File: config.mk
export PLATFORM = ihp-sg13g2
export DESIGN_NAME = spike_encoder
export DESIGN_NICKNAME = d
export VERILOG_FILES = /design/src/rtl/spike_encoder.sv
export SDC_FILE = /design/constraint.sdc
export NUM_CORES = 1
export LEC_CHECK = 0
export ABC_CLOCK_PERIOD_IN_PS = 2600
export BUFFER_PORTS_ARGS = -buffer_cell sg13g2_buf_4
export CAP_MARGIN = 5
export CORE_UTILIZATION = 29
export DETAILED_ROUTE_END_ITERATION = 10
export MAX_ROUTING_LAYER = Metal4
export PLACE_DENSITY = 0.44
export SLEW_MARGIN = 20
export SYNTH_ARGS = -nofsm -noshare
export SYNTH_HDL_FRONTEND = slang
export SYNTH_SLANG_ARGS = --single-unit
File: constraint.sdc
create_clock -name clk -period 2.6 [get_ports clk]
set_input_delay 0.26 -clock clk [delete_from_list [all_inputs] [get_ports clk]]
set_output_delay 0.26 -clock clk [all_outputs]
set_load 0.005 [all_outputs]
File: src/rtl/spike_encoder.sv
// Spike encoder: converts an unsigned intensity into a WINDOW-slot spike train,
// using either rate coding (accumulator overflow) or time-to-first-spike latency coding.
module spike_encoder #(
    parameter  int DATA_W = 8,
    parameter  int WINDOW = 16,
    localparam int CNT_W  = $clog2(WINDOW)
) (
    input  logic              clk,
    input  logic              reset,
    input  logic              in_valid,
    output logic              in_ready,
    input  logic [DATA_W-1:0] in_value,
    input  logic              in_mode,
    input  logic              abort,
    output logic              spike_out,
    output logic              busy,
    output logic              window_done,
    output logic [CNT_W:0]    spike_count
);

    typedef enum logic {IDLE = 1'b0, RUN = 1'b1} state_t;

    state_t            state_q, state_d;
    logic [CNT_W-1:0]  slot_q, slot_d;
    logic [DATA_W-1:0] acc_q, acc_d;
    logic [DATA_W-1:0] value_q, value_d;
    logic              mode_q, mode_d;
    logic [CNT_W:0]    cnt_q, cnt_d;
    logic              spike_out_q, spike_out_d;
    logic              busy_q, busy_d;
    logic              window_done_q, window_done_d;
    logic [CNT_W:0]    spike_count_q, spike_count_d;

    logic              accept, last, spike, running;
    logic [DATA_W:0]   sum;
    logic [CNT_W-1:0]  target;

    always_comb begin
        running  = (state_q == RUN);
        last     = (slot_q == CNT_W'(WINDOW - 1));
        in_ready = (!running || last) && !abort;
        accept   = in_valid && in_ready;
        sum      = {1'b0, acc_q} + {1'b0, value_q};
        // Brighter inputs fire earlier: slot index is the top CNT_W bits of the inverted value.
        target   = CNT_W'((~value_q) >> (DATA_W - CNT_W));
        spike    = running && (mode_q ? ((value_q != '0) && (slot_q == target))
                                      : sum[DATA_W]);
    end

    // State register
    always_ff @(posedge clk or posedge reset) begin
        if (reset) state_q <= IDLE;
        else       state_q <= state_d;
    end

    // Next-state logic
    always_comb begin
        state_d = state_q;
        case (state_q)
            IDLE: if (accept) state_d = RUN;
            RUN: begin
                if (abort)     state_d = IDLE;
                else if (last) state_d = accept ? RUN : IDLE;
            end
            default: state_d = IDLE;
        endcase
    end

    // Datapath and output next values
    always_comb begin
        slot_d        = slot_q;
        acc_d         = acc_q;
        value_d       = value_q;
        mode_d        = mode_q;
        cnt_d         = cnt_q;
        spike_out_d   = spike && !abort;
        window_done_d = running && last && !abort;
        spike_count_d = spike_count_q;
        busy_d        = (state_d == RUN);

        if (running && last && !abort)
            spike_count_d = cnt_q + (CNT_W+1)'(spike);

        if (accept) begin
            value_d = in_value;
            mode_d  = in_mode;
            slot_d  = '0;
            acc_d   = '0;
            cnt_d   = '0;
        end else if (running && abort) begin
            slot_d = '0;
            acc_d  = '0;
        end else if (running) begin
            slot_d = slot_q + 1'b1;
            acc_d  = mode_q ? acc_q : sum[DATA_W-1:0];
            cnt_d  = cnt_q + (CNT_W+1)'(spike);
        end
    end

    always_ff @(posedge clk or posedge reset) begin
        if (reset) begin
            slot_q        <= '0;
            acc_q         <= '0;
            value_q       <= '0;
            mode_q        <= 1'b0;
            cnt_q         <= '0;
            spike_out_q   <= 1'b0;
            busy_q        <= 1'b0;
            window_done_q <= 1'b0;
            spike_count_q <= '0;
        end else begin
            slot_q        <= slot_d;
            acc_q         <= acc_d;
            value_q       <= value_d;
            mode_q        <= mode_d;
            cnt_q         <= cnt_d;
            spike_out_q   <= spike_out_d;
            busy_q        <= busy_d;
            window_done_q <= window_done_d;
            spike_count_q <= spike_count_d;
        end
    end

    assign spike_out   = spike_out_q;
    assign busy        = busy_q;
    assign window_done = window_done_q;
    assign spike_count = spike_count_q;

endmodule

==> results of run 1 <==
==> flip-flops by register name (all words and copies together), names as in the netlist <==
| register | flops |
|---|---|
| spike_count | 5 |
| mode_q | 1 |
| acc_q | 8 |
| cnt_q | 5 |
| slot_q | 4 |
| spike_out | 1 |
| value_q | 8 |
| busy | 1 |
| window_done | 1 |
==> through the flow <==
stage	worst slack [ns]	total power, mW	std cells	hold WS [ns]	cell area, um2
6_report	0.9645	1.284	298	0.1896	4331
5_1_grt	0.7643	1.354	298	0.1660	4331
4_1_cts	0.9420	1.295	298	0.1799	4331
3_5_place_dp	0.9847	1.023	283	0.3008	4168
3_3_place_gp	0.9812	1.023	283	0.3027	4168
2_1_floorplan	1.332	0.9586	257	0.2813	3843
==> worst reg2reg max path, stage by stage (launching register included) <==
cell and delay (ns):
sg13g2_dfrbpq_1 0.24, sg13g2_a22oi_1 0.11, sg13g2_o21ai_1 0.13, sg13g2_nand3_1 0.14
sg13g2_nand3_1 0.16, sg13g2_a221oi_1 0.27, sg13g2_buf_1 0.22, sg13g2_mux2_1 0.15
sg13g2_nand4_1 0.10
==> metal layers <==
| layer | vias to the layer above | global-route usage | wire length, um |
|---|---|---|---|
| Metal1 | 1010 | - | - |
| Metal2 | 872 | 0.1205 | 4013 |
| Metal3 | 22 | 0.09007 | 3865 |
| Metal4 | 0 | 0 | 61 |
| Metal5 | - | - | 0 |
==> layout by cell type, fill, tap and decap left out, types with 4 or more instances in the layout <==
master / Yosys / routed
sg13g2_nand3b_1: 5 / 5
sg13g2_buf_4: 1 / 30
sg13g2_buf_1: 5 / 16
sg13g2_inv_1: 10 / 16
sg13g2_a21oi_1: 22 / 22
sg13g2_xnor2_1: 4 / 4
sg13g2_nor2_1: 16 / 16
sg13g2_and3_1: 4 / 4
sg13g2_nand4_1: 10 / 10
sg13g2_or2_1: 5 / 5
sg13g2_nand3_1: 17 / 17
sg13g2_nand2b_1: 8 / 8
sg13g2_nand2_1: 30 / 30
sg13g2_mux2_1: 8 / 8
sg13g2_dfrbpq_1: 34 / 34
sg13g2_o21ai_1: 31 / 31
sg13g2_xor2_1: 7 / 7
sg13g2_and2_1: 6 / 6
==> worst min path at each step <==
stage	end	slack (ns)
finish	busy$_DFF_PP0_	0.19
global route	busy$_DFF_PP0_	0.17
CTS	value_q[6]$_DFFE_PP0P_	0.18
detailed placement	spike_count[1]$_DFFE_PP0P_	0.30
global placement	spike_count[1]$_DFFE_PP0P_	0.30
floorplan	acc_q[0]$_DFFE_PP0P_	0.28
==> logic make-up (layout without fill, tap and decap cells) <==
family	after synthesis	after routing	synth area share
xor gates and xnor gates	11	11	0.04155
buffers and inverters	21	62	0.03919
and+or+nand+nor	119	119	0.2833
DFF	34	34	0.4334
AOI/OAI and AO/OA	63	63	0.1596
muxes	9	9	0.04297
==> cell type report <==
cell class	instances	area (um2)
flip-flops and latches	34	1666
clock buffers	9	130.6
fillers	891	8678
inverters	10	54.43
clock inverters	6	32.66
repair buffers	37	420.9
multi-input cells	202	2027
==> where the power goes <==
part	total (mW)	switching [mW]	internal (mW)
combinational	0.190	0.107	0.0834
sequential	0.823	0.0512	0.772
clock	0.270	0.136	0.134
total	1.28	0.294	0.989
==> impl_summary.log, run 1 <==
INFO  metric run_status = complete, no violations
INFO  metric cts.path.max_buffers = 2
INFO  metric synth.net_count = 270
INFO  metric placeableCoreArea = 13,010 um2
INFO  metric worstSetupEndpoint = spike_count[4]$_DFFE_PP0P_
INFO  metric cp.depth = 8
INFO  metric worst_path_max_delay_cell = sg13g2_a221oi_1
INFO  metric overflow = 0
INFO  metric detail_route.iter0.violations = ~110
INFO  metric timing.final.hold_violations = 0
INFO  metric grt_antenna_before_repair = 0
INFO  metric synth_top_area_cell = sg13g2_dfrbpq_1
INFO  metric wire_length_of_the_first_global_routing_pass = approximately 13,000 um
INFO  metric drv_cap = 0
INFO  metric slew_headroom = 0.8828
INFO  metric postSynthAreaPerCell = about 15 um2
INFO  metric fp-row-count = 30
INFO  metric num_io_pins = 22
INFO  metric worstSetupStartpointType = flop
INFO  metric drt.antenna.violating_nets = 0
INFO  metric initial_core_util = 0.2954
INFO  metric io_buf_count = 21
INFO  metric ys.flop_type = sg13g2_dfrbpq_1
INFO  metric worstHoldPathType = in -> reg
INFO  metric clock_skew = ~0.0066 ns
INFO  metric post_cts_resized = 0
INFO  metric power_density = around 300 nW/um2
INFO  metric synth_sequential_area_ratio = 0.4334
INFO  metric hold_path_startpoint = abort
INFO  metric setup.worst_path.class = reg -> reg
INFO  metric synthesis.yosys.warnings = 1
INFO  metric avgRoutedWirePerCell = 26.64 um
INFO  metric cp_common_cell = sg13g2_nand3_1
INFO  metric route.detailed.vias_per_inst = 6.389
INFO  metric cts_tree = built
INFO  metric end_kind = flop
INFO  metric first_global_vias = between 1,500 and 2,000
INFO  metric synth.cell_area = between 3000 and 4000 um2
INFO  metric synth_cell_type_count = 34
INFO  metric floorplan.die.height = ~150 um
INFO  metric final_net_count = slightly above 300
INFO  metric die_w = approximately 150 um
INFO  metric grt_start_max_net_pins = 9
INFO  metric num_antenna_cells = 0
INFO  metric route.detailed.drc = 0
INFO  metric fin_setup_tns = 0 ns
INFO  metric total_number_of_vias = between 1,500 and 2,000
INFO  metric post-synth-top-count-cell = sg13g2_dfrbpq_1
INFO  metric hold_path_stages = 2
INFO  metric synth-seq-cells = 34
INFO  metric numCtsBuffers = 9
INFO  metric syn_inst = between 200 and 300
INFO  metric worst_ep_required_time = around 2.7 ns
INFO  metric chain_of_cells_forming_the_critical_path = a22oi_1 > o21ai_1 > nand3_1 > nand3_1 > a221oi_1 > buf_1 > mux2_1 > nand4_1
INFO  metric syn2layout_area_growth = 12.70%
INFO  metric routabilityCongestion = 0.5952
INFO  metric worst_setup_path_startpoint = value_q[1]$_DFFE_PP0P_
INFO  metric setup_repair_after_global_routing_missed_its_margin = no
INFO  metric critPathBufInv = 1
INFO  metric cts_htree_levels = 3
INFO  metric drt-pass1-iter-count = 4
INFO  metric cp_data_arrival_time = roughly 1.7 ns
INFO  metric gr-usage-all-layers = 0.07195
INFO  metric worst_pin_slew = 0.2939 ns
INFO  metric leakage_power = about 550 nW
INFO  metric clock_tree_root = sg13g2_buf_4
INFO  metric fmax = around 0.61 GHz
INFO  metric reg2regPathDepth = 8
INFO  metric post_synth_main_area_contributors = sg13g2_dfrbpq_1, sg13g2_o21ai_1, sg13g2_nand2_1
INFO  metric netlist_top_cells_count = sg13g2_dfrbpq_1, sg13g2_o21ai_1, sg13g2_nand2_1, sg13g2_a21oi_1, sg13g2_nand3_1
INFO  metric drive_above_1_share = 0.1342
INFO  metric well_tap_count = 0
INFO  metric final-max-slew-violation-count = 0
INFO  metric synth_top_area_share = 0.4334
INFO  metric clkSinkCount = 34
INFO  metric utilization = 0.3329
INFO  metric fanout_violations = 0
INFO  metric cts-hold-fix-buffers = 0
INFO  metric worstReg2RegStart = value_q[1]$_DFFE_PP0P_
INFO  metric die_outline_area = 22,530 um2
INFO  metric timing.critical_path.fanout_max = 7
INFO  metric clkSlewWorstSetupHoldPaths = 0.04 ns
INFO  metric dp_hpwl = 5951 um
INFO  metric setup_viol = 0
INFO  metric irDropWorstVdd = 2.025 mV
INFO  metric critPathMaxStageDelay = approximately 0.27 ns
INFO  metric worst_r2r_endpoint = spike_count[4]$_DFFE_PP0P_
INFO  metric crit_family = compound AO/OA/AOI/OAI gates
INFO  metric post-cts-setup-buffer-count = 0
INFO  metric final_min_period_over_clock_period = 0.6290
INFO  metric detail_route.wirelength = around 7900 um
INFO  metric final_period_minus_worst_setup_slack = around 1.6 ns
INFO  metric clock_network_latency_to_the_later_pin_of_the_worst_skew_pair = ~0.23 ns
INFO  metric worst-r2r-setup-slack = 0.96 ns
No activity file was read; power rests on OpenSTA's default activity.
==> run 2: changes to the inputs <==
--- a/config.mk
+++ b/config.mk
@@ -5,13 +5,13 @@
 export SDC_FILE = /design/constraint.sdc
 export NUM_CORES = 1
 export LEC_CHECK = 0
-export ABC_CLOCK_PERIOD_IN_PS = 2600
+export ABC_CLOCK_PERIOD_IN_PS = 1400
 export BUFFER_PORTS_ARGS = -buffer_cell sg13g2_buf_4
 export CAP_MARGIN = 5
 export CORE_UTILIZATION = 29
 export DETAILED_ROUTE_END_ITERATION = 10
 export MAX_ROUTING_LAYER = Metal4
-export PLACE_DENSITY = 0.44
+export PLACE_DENSITY = 0.46
 export SLEW_MARGIN = 20
 export SYNTH_ARGS = -nofsm -noshare
 export SYNTH_HDL_FRONTEND = slang
==> constraint.sdc (replaced) <==
create_clock -name clk -period 1.4 [get_ports clk]
set_input_delay 0.14 -clock clk [delete_from_list [all_inputs] [get_ports clk]]
set_output_delay 0.14 -clock clk [all_outputs]
set_load 0.005 [all_outputs]
==> impl_summary.log, run 2 (synthesis gave the netlist of run 1 again) <==
INFO  metric wire_length_of_the_first_global_routing_pass = 13,260 um (+4.3%)
INFO  metric worstSetupStartpointType = flop
INFO  metric use_metal4 = 0 (unchanged)
INFO  metric irDropWorstVdd = 7.154 mV (+250%)
INFO  metric dp_worst_setup_slack = -0.05071 ns (-1.035 ns)
INFO  metric totalPowerFinal = 2.474 mW (+93%)
INFO  metric first_global_vias = 2,140 (+8.2%)
INFO  metric p_comb_frac = 0.188 (+0.040)
INFO  metric use_metal3 = 0.09261 (+0.002537)
INFO  metric total_number_of_vias = 2,013 (+5.7%)
INFO  metric worst_r2r_endpoint = spike_count[4]$_DFFE_PP0P_
INFO  metric power.internal = 1.905 mW (+93%)
INFO  metric worst_pin_slew = 0.2655 ns (-0.02843 ns)
INFO  metric setup_viol = 0 (unchanged)
INFO  metric final_net_count = 344 (+12%)
INFO  metric clock_tree_root = sg13g2_buf_4
INFO  metric timing.hold.worst_endpoint = busy$_DFF_PP0_
INFO  metric power.share.clock = 0.204 (-0.007)
INFO  metric pwr-share-seq = 0.608 (-0.033)
INFO  metric route.detailed.vias_per_inst = 6.009 (-6.0%)
INFO  metric num_antenna_cells = 0 (unchanged)
INFO  metric top_regs = acc_q: 8 flops, value_q: 8 flops
INFO  metric num_io_pins = 22 (unchanged)
INFO  metric syn2layout_area_growth = 22.76%
INFO  metric leakage_power = 537.1 nW (-3.2%)
INFO  metric drt-pass1-iter-count = 4 (unchanged)
INFO  metric fp-row-count = 30 (unchanged)
INFO  metric route.detailed.drc = 0 (unchanged)
INFO  metric reg2regPathDepth = 8 (unchanged)
INFO  metric worst-r2r-setup-slack = 0.03 ns (-0.93 ns)
INFO  metric floorplan.die.height = 150.1 um (unchanged)
INFO  metric dp_hpwl = 6185 um (+3.9%)
INFO  metric cts.path.max_buffers = 2 (unchanged)
INFO  metric cts-hold-fix-buffers = 0 (unchanged)
INFO  metric utilization = 0.3626 (+0.02971)
INFO  metric cts_htree_levels = 3 (unchanged)
INFO  metric cts_tree = built
INFO  metric overflow = 0 (unchanged)
INFO  metric grt_antenna_before_repair = 0 (unchanged)
INFO  metric timing.critical_path.fanout_max = 4 (-3)
INFO  metric power_switching = 0.5685 mW (+93%)
INFO  metric clock_network_latency_to_the_later_pin_of_the_worst_skew_pair = 0.23 ns (about the same)
INFO  metric power.switching_fraction = 0.2298 (+0.0005799)
INFO  metric finalWorstSetupSlack = 0.03466 ns (-0.9299 ns)
INFO  metric avgRoutedWirePerCell = 24.25 um (-9.0%)
INFO  metric clock_skew = 0.003953 ns (-0.002693 ns)
INFO  metric top_usage_layer = Metal2
INFO  metric worst_ep_required_time = 1.49 ns (-1.21 ns)
INFO  metric gr-usage-all-layers = 0.07419 (+0.002239)
INFO  metric io_buf_count = 21 (unchanged)
INFO  metric hold_path_stages = 2 (unchanged)
INFO  metric detail_route.wirelength = 8125 um (+2.3%)
INFO  metric die_outline_area = 22,530 um2 (unchanged)
INFO  metric finalNonFillerCells = 335 (+12%)
INFO  metric final_period_minus_worst_setup_slack = 1.365 ns (-0.2701 ns)
INFO  metric worstHoldPathType = in -> reg
INFO  metric hold_path_startpoint = abort
INFO  metric initial_core_util = 0.2954 (unchanged)
INFO  metric fillCellCount = 865 (-2.9%)
INFO  metric metal2_usage = 0.1246 (+0.004092)
INFO  metric layout_common_cells = sg13g2_buf_1, sg13g2_o21ai_1, sg13g2_buf_4, sg13g2_nand2_1, sg13g2_dfrbpq_1
INFO  metric timing.final.hold_violations = 0 (unchanged)
INFO  metric placeableCoreArea = 13,010 um2 (unchanged)
INFO  metric cp_data_arrival_time = 1.46 ns (-0.28 ns)
INFO  metric well_tap_count = 0 (unchanged)
INFO  metric die_w = 150.1 um (unchanged)
INFO  metric final_min_period_over_clock_period = 0.9752 (+0.3462)
INFO  metric post-place-cells = 313 (+11%)
INFO  metric clkSinkCount = 34 (unchanged)
INFO  metric numCtsBuffers = 9 (unchanged)
INFO  metric setup.worst_path.class = reg -> reg
INFO  metric setup_repair_after_global_routing_missed_its_margin = yes
INFO  metric end_kind = flop
INFO  metric grt_start_max_net_pins = 9 (unchanged)
INFO  metric fanout_violations = 0 (unchanged)
INFO  metric final-max-slew-violation-count = 0 (unchanged)
INFO  metric final_common_cell = sg13g2_buf_1
INFO  metric routabilityCongestion = 0.5714 (-4.0%)
INFO  metric slew_headroom = 0.8941 (+0.01134)
INFO  metric worstReg2RegStart = value_q[5]$_DFFE_PP0P_
INFO  metric clkSlewWorstSetupHoldPaths = 0.04 ns (about the same)
INFO  metric drt.antenna.violating_nets = 0 (unchanged)
INFO  metric power_density = 524.4 nW/um2 (+77%)
INFO  metric drive_above_1_share = 0.1940 (+0.05980)
INFO  metric fmax = 0.7324 GHz (+20%)
INFO  metric drv_cap = 0 (unchanged)
INFO  metric run_status = complete, no violations
INFO  metric detail_route.iter0.violations = 111 (-0.89%)
[run 2: cell types whose count changed in the layout (fill, tap and decap cells not counted), sizes merged]
cell / previous run / this run
buf: 46 / 83
[run 2: metrics by stage]
stage | hold slack, ns | setup TNS [ns] | cell area, um2
6_report | 0.05922 | 0 | 4717
5_1_grt | 0.03403 | -0.3905 | 4717
4_1_cts | 0.04754 | -0.003109 | 4590
3_5_place_dp | 0.3016 | -0.07592 | 4414
3_3_place_gp | 0.2987 | -0.01040 | 4414
2_1_floorplan | 0.1927 | 0 | 3843
[run 2: worst max-delay path, cell delays in order, from the launching register on]
cell,delay [ns]
sg13g2_dfrbpq_2,0.21
sg13g2_buf_2,0.11
sg13g2_xor2_1,0.12
sg13g2_nand4_1,0.12
sg13g2_o21ai_1,0.13
sg13g2_a221oi_1,0.15
sg13g2_buf_2,0.12
sg13g2_mux2_1,0.15
sg13g2_nand4_1,0.12
[run 2: timing repair]
action                     4_1_cts  5_1_grt
pin swaps                        1       15
hold endpoints to repair         0        0
resized for setup                1       21
setup endpoints to repair        6       11
setup buffers                    1        6
[run 2: how the worst max path moves through the flow]
stage                           startpoint                          to  slack [ns]
finish              value_q[5]$_DFFE_PP0P_  spike_count[4]$_DFFE_PP0P_        0.03
CTS                 value_q[5]$_DFFE_PP0P_  spike_count[4]$_DFFE_PP0P_      -0.003
detailed placement  value_q[6]$_DFFE_PP0P_  spike_count[3]$_DFFE_PP0P_       -0.05
global placement    value_q[6]$_DFFE_PP0P_  spike_count[3]$_DFFE_PP0P_       -0.01
floorplan           value_q[0]$_DFFE_PP0P_  spike_count[4]$_DFFE_PP0P_        0.13
global route        value_q[5]$_DFFE_PP0P_  spike_count[4]$_DFFE_PP0P_       -0.09
[run 2: power by group through the flow]
stage                     registers, mW  clock network [mW]  logic [mW]
after CTS                          1.49               0.523       0.434
final                              1.50               0.506       0.464
after floorplan                    1.50                   0       0.282
after detailed placement           1.51                   0       0.430
after global placement             1.51                   0       0.431
after global routing               1.51               0.575       0.520
[run 2: cell type report]
type / instances / area (um2) / area share
clock inverter: 6 / 32.66 / 0.006923
clock buffer: 9 / 130.6 / 0.02769
multi-input combinational: 202 / 2059 / 0.4365
inverter: 10 / 54.43 / 0.01154
timing repair buffer: 74 / 760.2 / 0.1612
sequential: 34 / 1680 / 0.3562
[run 2: routing by layer]
layer	wire length [um]	part of all wire	vias up
Metal1	-	-	1085
Metal2	4021	0.49	904
Metal3	3982	0.49	24
Metal4	122	0.015	0
Metal5	0	0	-
==> run 3: changes to the inputs <==
--- a/config.mk
+++ b/config.mk
@@ -8,6 +8,7 @@
 export ABC_CLOCK_PERIOD_IN_PS = 1400
 export BUFFER_PORTS_ARGS = -buffer_cell sg13g2_buf_4
 export CAP_MARGIN = 5
+export CORE_MARGIN = 30
 export CORE_UTILIZATION = 29
 export DETAILED_ROUTE_END_ITERATION = 10
 export MAX_ROUTING_LAYER = Metal4
==> impl_summary.log, run 3 (synthesis gave the netlist of run 1 again) <==
INFO  metric postPlaceCellArea = 4534 um2 (+2.7%)
INFO  metric irDropWorstVdd = 5.354 mV (-25%)
INFO  metric finalNonFillerCells = 355 (+6.0%)
INFO  metric drive_above_1_share = 0.2028 (+0.008787)
INFO  metric drv_cap = 0 (unchanged)
INFO  metric fin_setup_tns = 0 ns (unchanged)
INFO  metric worst-r2r-setup-slack = 0.01 ns (-0.02 ns)
INFO  metric final_area = 4919 um2 (+4.3%)
INFO  metric fanout_violations = 0 (unchanged)
INFO  metric syn2layout_area_growth = 28.00%
INFO  metric critPathBufInv = 3 (+1)
INFO  metric cp_common_cell = sg13g2_buf_1
INFO  metric clock_tree_root = sg13g2_buf_4
INFO  metric route.detailed.drc = 0 (unchanged)
INFO  metric setup_viol = 0 (unchanged)
INFO  metric clkSlewWorstSetupHoldPaths = 0.04 ns (about the same)
INFO  metric detail_route.iter0.violations = 91 (-18%)
INFO  metric die_w = 175.1 um (+17%)
INFO  metric worst_ep_required_time = 1.51 ns (+0.02 ns)
INFO  metric grt_antenna_before_repair = 0 (unchanged)
INFO  metric worstHoldPathType = in -> reg
INFO  metric cts-hold-fix-buffers = 0 (unchanged)
INFO  metric worst_pin_slew = 0.3490 ns (+0.08351 ns)
INFO  metric final_period_minus_worst_setup_slack = 1.388 ns (+0.02313 ns)
INFO  metric drt.antenna.violating_nets = 0 (unchanged)
INFO  metric numCtsBuffers = 9 (unchanged)
INFO  metric utilization = 0.3781 (+0.01548)
INFO  metric final_min_period_over_clock_period = 0.9918 (+0.01652)
INFO  metric die_outline_area = 30,670 um2 (+36%)
INFO  metric worstSetupStartpointType = flop
INFO  metric num_antenna_cells = 0 (unchanged)
INFO  metric clkSinkCount = 34 (unchanged)
INFO  metric wire_length_of_the_first_global_routing_pass = 13,700 um (+3.4%)
INFO  metric io_buf_count = 21 (unchanged)
INFO  metric clock_network_latency_to_the_later_pin_of_the_worst_skew_pair = 0.23 ns (about the same)
INFO  metric floorplan.die.height = 175.1 um (+17%)
INFO  metric gr-usage-all-layers = 0.05490 (-0.01930)
INFO  metric cts_tree = built
INFO  metric dp_hpwl = 6628 um (+7.2%)
INFO  metric first_global_vias = 2,135 (-0.23%)
INFO  metric chain_of_cells_forming_the_critical_path = a22oi_1 > o21ai_1 > buf_1 > buf_1 > a21oi_2 > nor4_2 > a221oi_1 > buf_2 > xnor2_1 > a21oi_1
INFO  metric timing.hold.worst_endpoint = busy$_DFF_PP0_
INFO  metric layout_common_cells = sg13g2_buf_1, sg13g2_buf_4, sg13g2_o21ai_1, sg13g2_nand2_1, sg13g2_dfrbpq_1
INFO  metric fmax = 0.7202 GHz (-1.7%)
INFO  metric route.detailed.vias_per_inst = 5.927 (-1.4%)
INFO  metric top_regs = acc_q: 8 flops, value_q: 8 flops
INFO  metric timing.final.hold_violations = 0 (unchanged)
INFO  metric worstReg2RegStart = value_q[1]$_DFFE_PP0P_
INFO  metric cts.path.max_buffers = 2 (unchanged)
INFO  metric setup_repair_after_global_routing_missed_its_margin = yes
INFO  metric cp_data_arrival_time = 1.50 ns (+0.04 ns)
INFO  metric timing.critical_path.fanout_max = 4 (unchanged)
INFO  metric hold_path_stages = 2 (unchanged)
INFO  metric avgRoutedWirePerCell = 24.64 um (+1.6%)
INFO  metric leakage_power = 527.2 nW (-1.8%)
INFO  metric total_number_of_vias = 2,104 (+4.5%)
INFO  metric hold_path_startpoint = abort
INFO  metric fillCellCount = 854 (-1.3%)
INFO  metric worst_path_max_delay_cell = sg13g2_a221oi_1
INFO  metric critPathMaxStageDelay = 0.24 ns (+0.03 ns)
INFO  metric register_area = 1682 um2 (+0.11%)
INFO  metric detail_route.wirelength = 8748 um (+7.7%)
INFO  metric slew_headroom = 0.8608 (-0.03331)
INFO  metric crit_family = compound AO/OA/AOI/OAI gates
INFO  metric setup.worst_path.class = reg -> reg
INFO  metric final_net_count = 364 (+5.8%)
INFO  metric end_kind = flop
INFO  metric worst_r2r_endpoint = spike_count[1]$_DFFE_PP0P_
INFO  metric multi_input_comb_area = 2083 um2 (+1.1%)
INFO  metric hold_slack = 0.05816 ns (-0.001057 ns)
INFO  metric initial_core_util = 0.2954 (unchanged)
INFO  metric grt_start_max_net_pins = 9 (unchanged)
INFO  metric routabilityCongestion = 0.6020 (+5.4%)
INFO  metric run_status = complete, no violations
INFO  metric fp-row-count = 30 (unchanged)
INFO  metric cts_htree_levels = 3 (unchanged)
INFO  metric post-place-cells = 327 (+4.5%)
INFO  metric clock_skew = 0.004508 ns (+0.0005549 ns)
INFO  metric final-max-slew-violation-count = 0 (unchanged)
INFO  metric power_density = 512.9 nW/um2 (-2.2%)
INFO  metric drt-pass1-iter-count = 4 (unchanged)
INFO  metric placeableCoreArea = 13,010 um2 (unchanged)
INFO  metric reg2regPathDepth = 10 (+2)
INFO  metric overflow = 0 (unchanged)
INFO  metric num_io_pins = 22 (unchanged)
INFO  metric final_common_cell = sg13g2_buf_1
INFO  metric well_tap_count = 0 (unchanged)
[run 3: changes by cell type in the layout (fill, tap and decap cells not counted), sizes merged]
cell	change
buf	+20
[run 3: power by group]
part / switching (mW) / internal [mW]
Combinational: 0.259 / 0.243
Clock: 0.257 / 0.248
Sequential: 0.0710 / 1.44
[run 3: metal layers]
layer	vias up	track usage	wire length (um)
Metal1	1123	-	-
Metal2	948	0.08999	4400
Metal3	33	0.07013	4187
Metal4	0	0.0002884	160
Metal5	-	-	0
[run 3: stage by stage]
step	worst slack [ns]	total power, mW
floorplan	0.1325	1.780
global placement	-0.07303	1.968
detailed placement	-0.06898	1.964
CTS	-0.01685	2.512
global route	-0.1329	2.637
finish	0.01153	2.523
[run 3: timing repair]
item / 4_1_cts / 5_1_grt
setup buffers: 5 / 9
pin swaps: 6 / 14
gates resized for setup: 16 / 10
setup endpoints to repair: 8 / 11
[run 3: worst max path at each step]
stage | end | slack, ns | cells past startpoint | start
after floorplan | spike_count[4]$_DFFE_PP0P_ | 0.13 | 8 | value_q[0]$_DFFE_PP0P_
after global placement | spike_count[3]$_DFFE_PP0P_ | -0.07 | 8 | value_q[7]$_DFFE_PP0P_
after detailed placement | spike_count[3]$_DFFE_PP0P_ | -0.07 | 8 | value_q[7]$_DFFE_PP0P_
after CTS | spike_count[1]$_DFFE_PP0P_ | -0.02 | 9 | value_q[6]$_DFFE_PP0P_
after global routing | spike_count[3]$_DFFE_PP0P_ | -0.13 | 8 | value_q[5]$_DFFE_PP0P_
final | spike_count[1]$_DFFE_PP0P_ | 0.01 | 10 | value_q[1]$_DFFE_PP0P_
[run 3: cell type report]
cell class | instances | area share
sequential | 34 | 0.3419
multi-input combinational | 202 | 0.4235
timing repair buffer | 94 | 0.1903
clock inverter | 6 | 0.006640
inverter | 10 | 0.01107
clock buffer | 9 | 0.02656
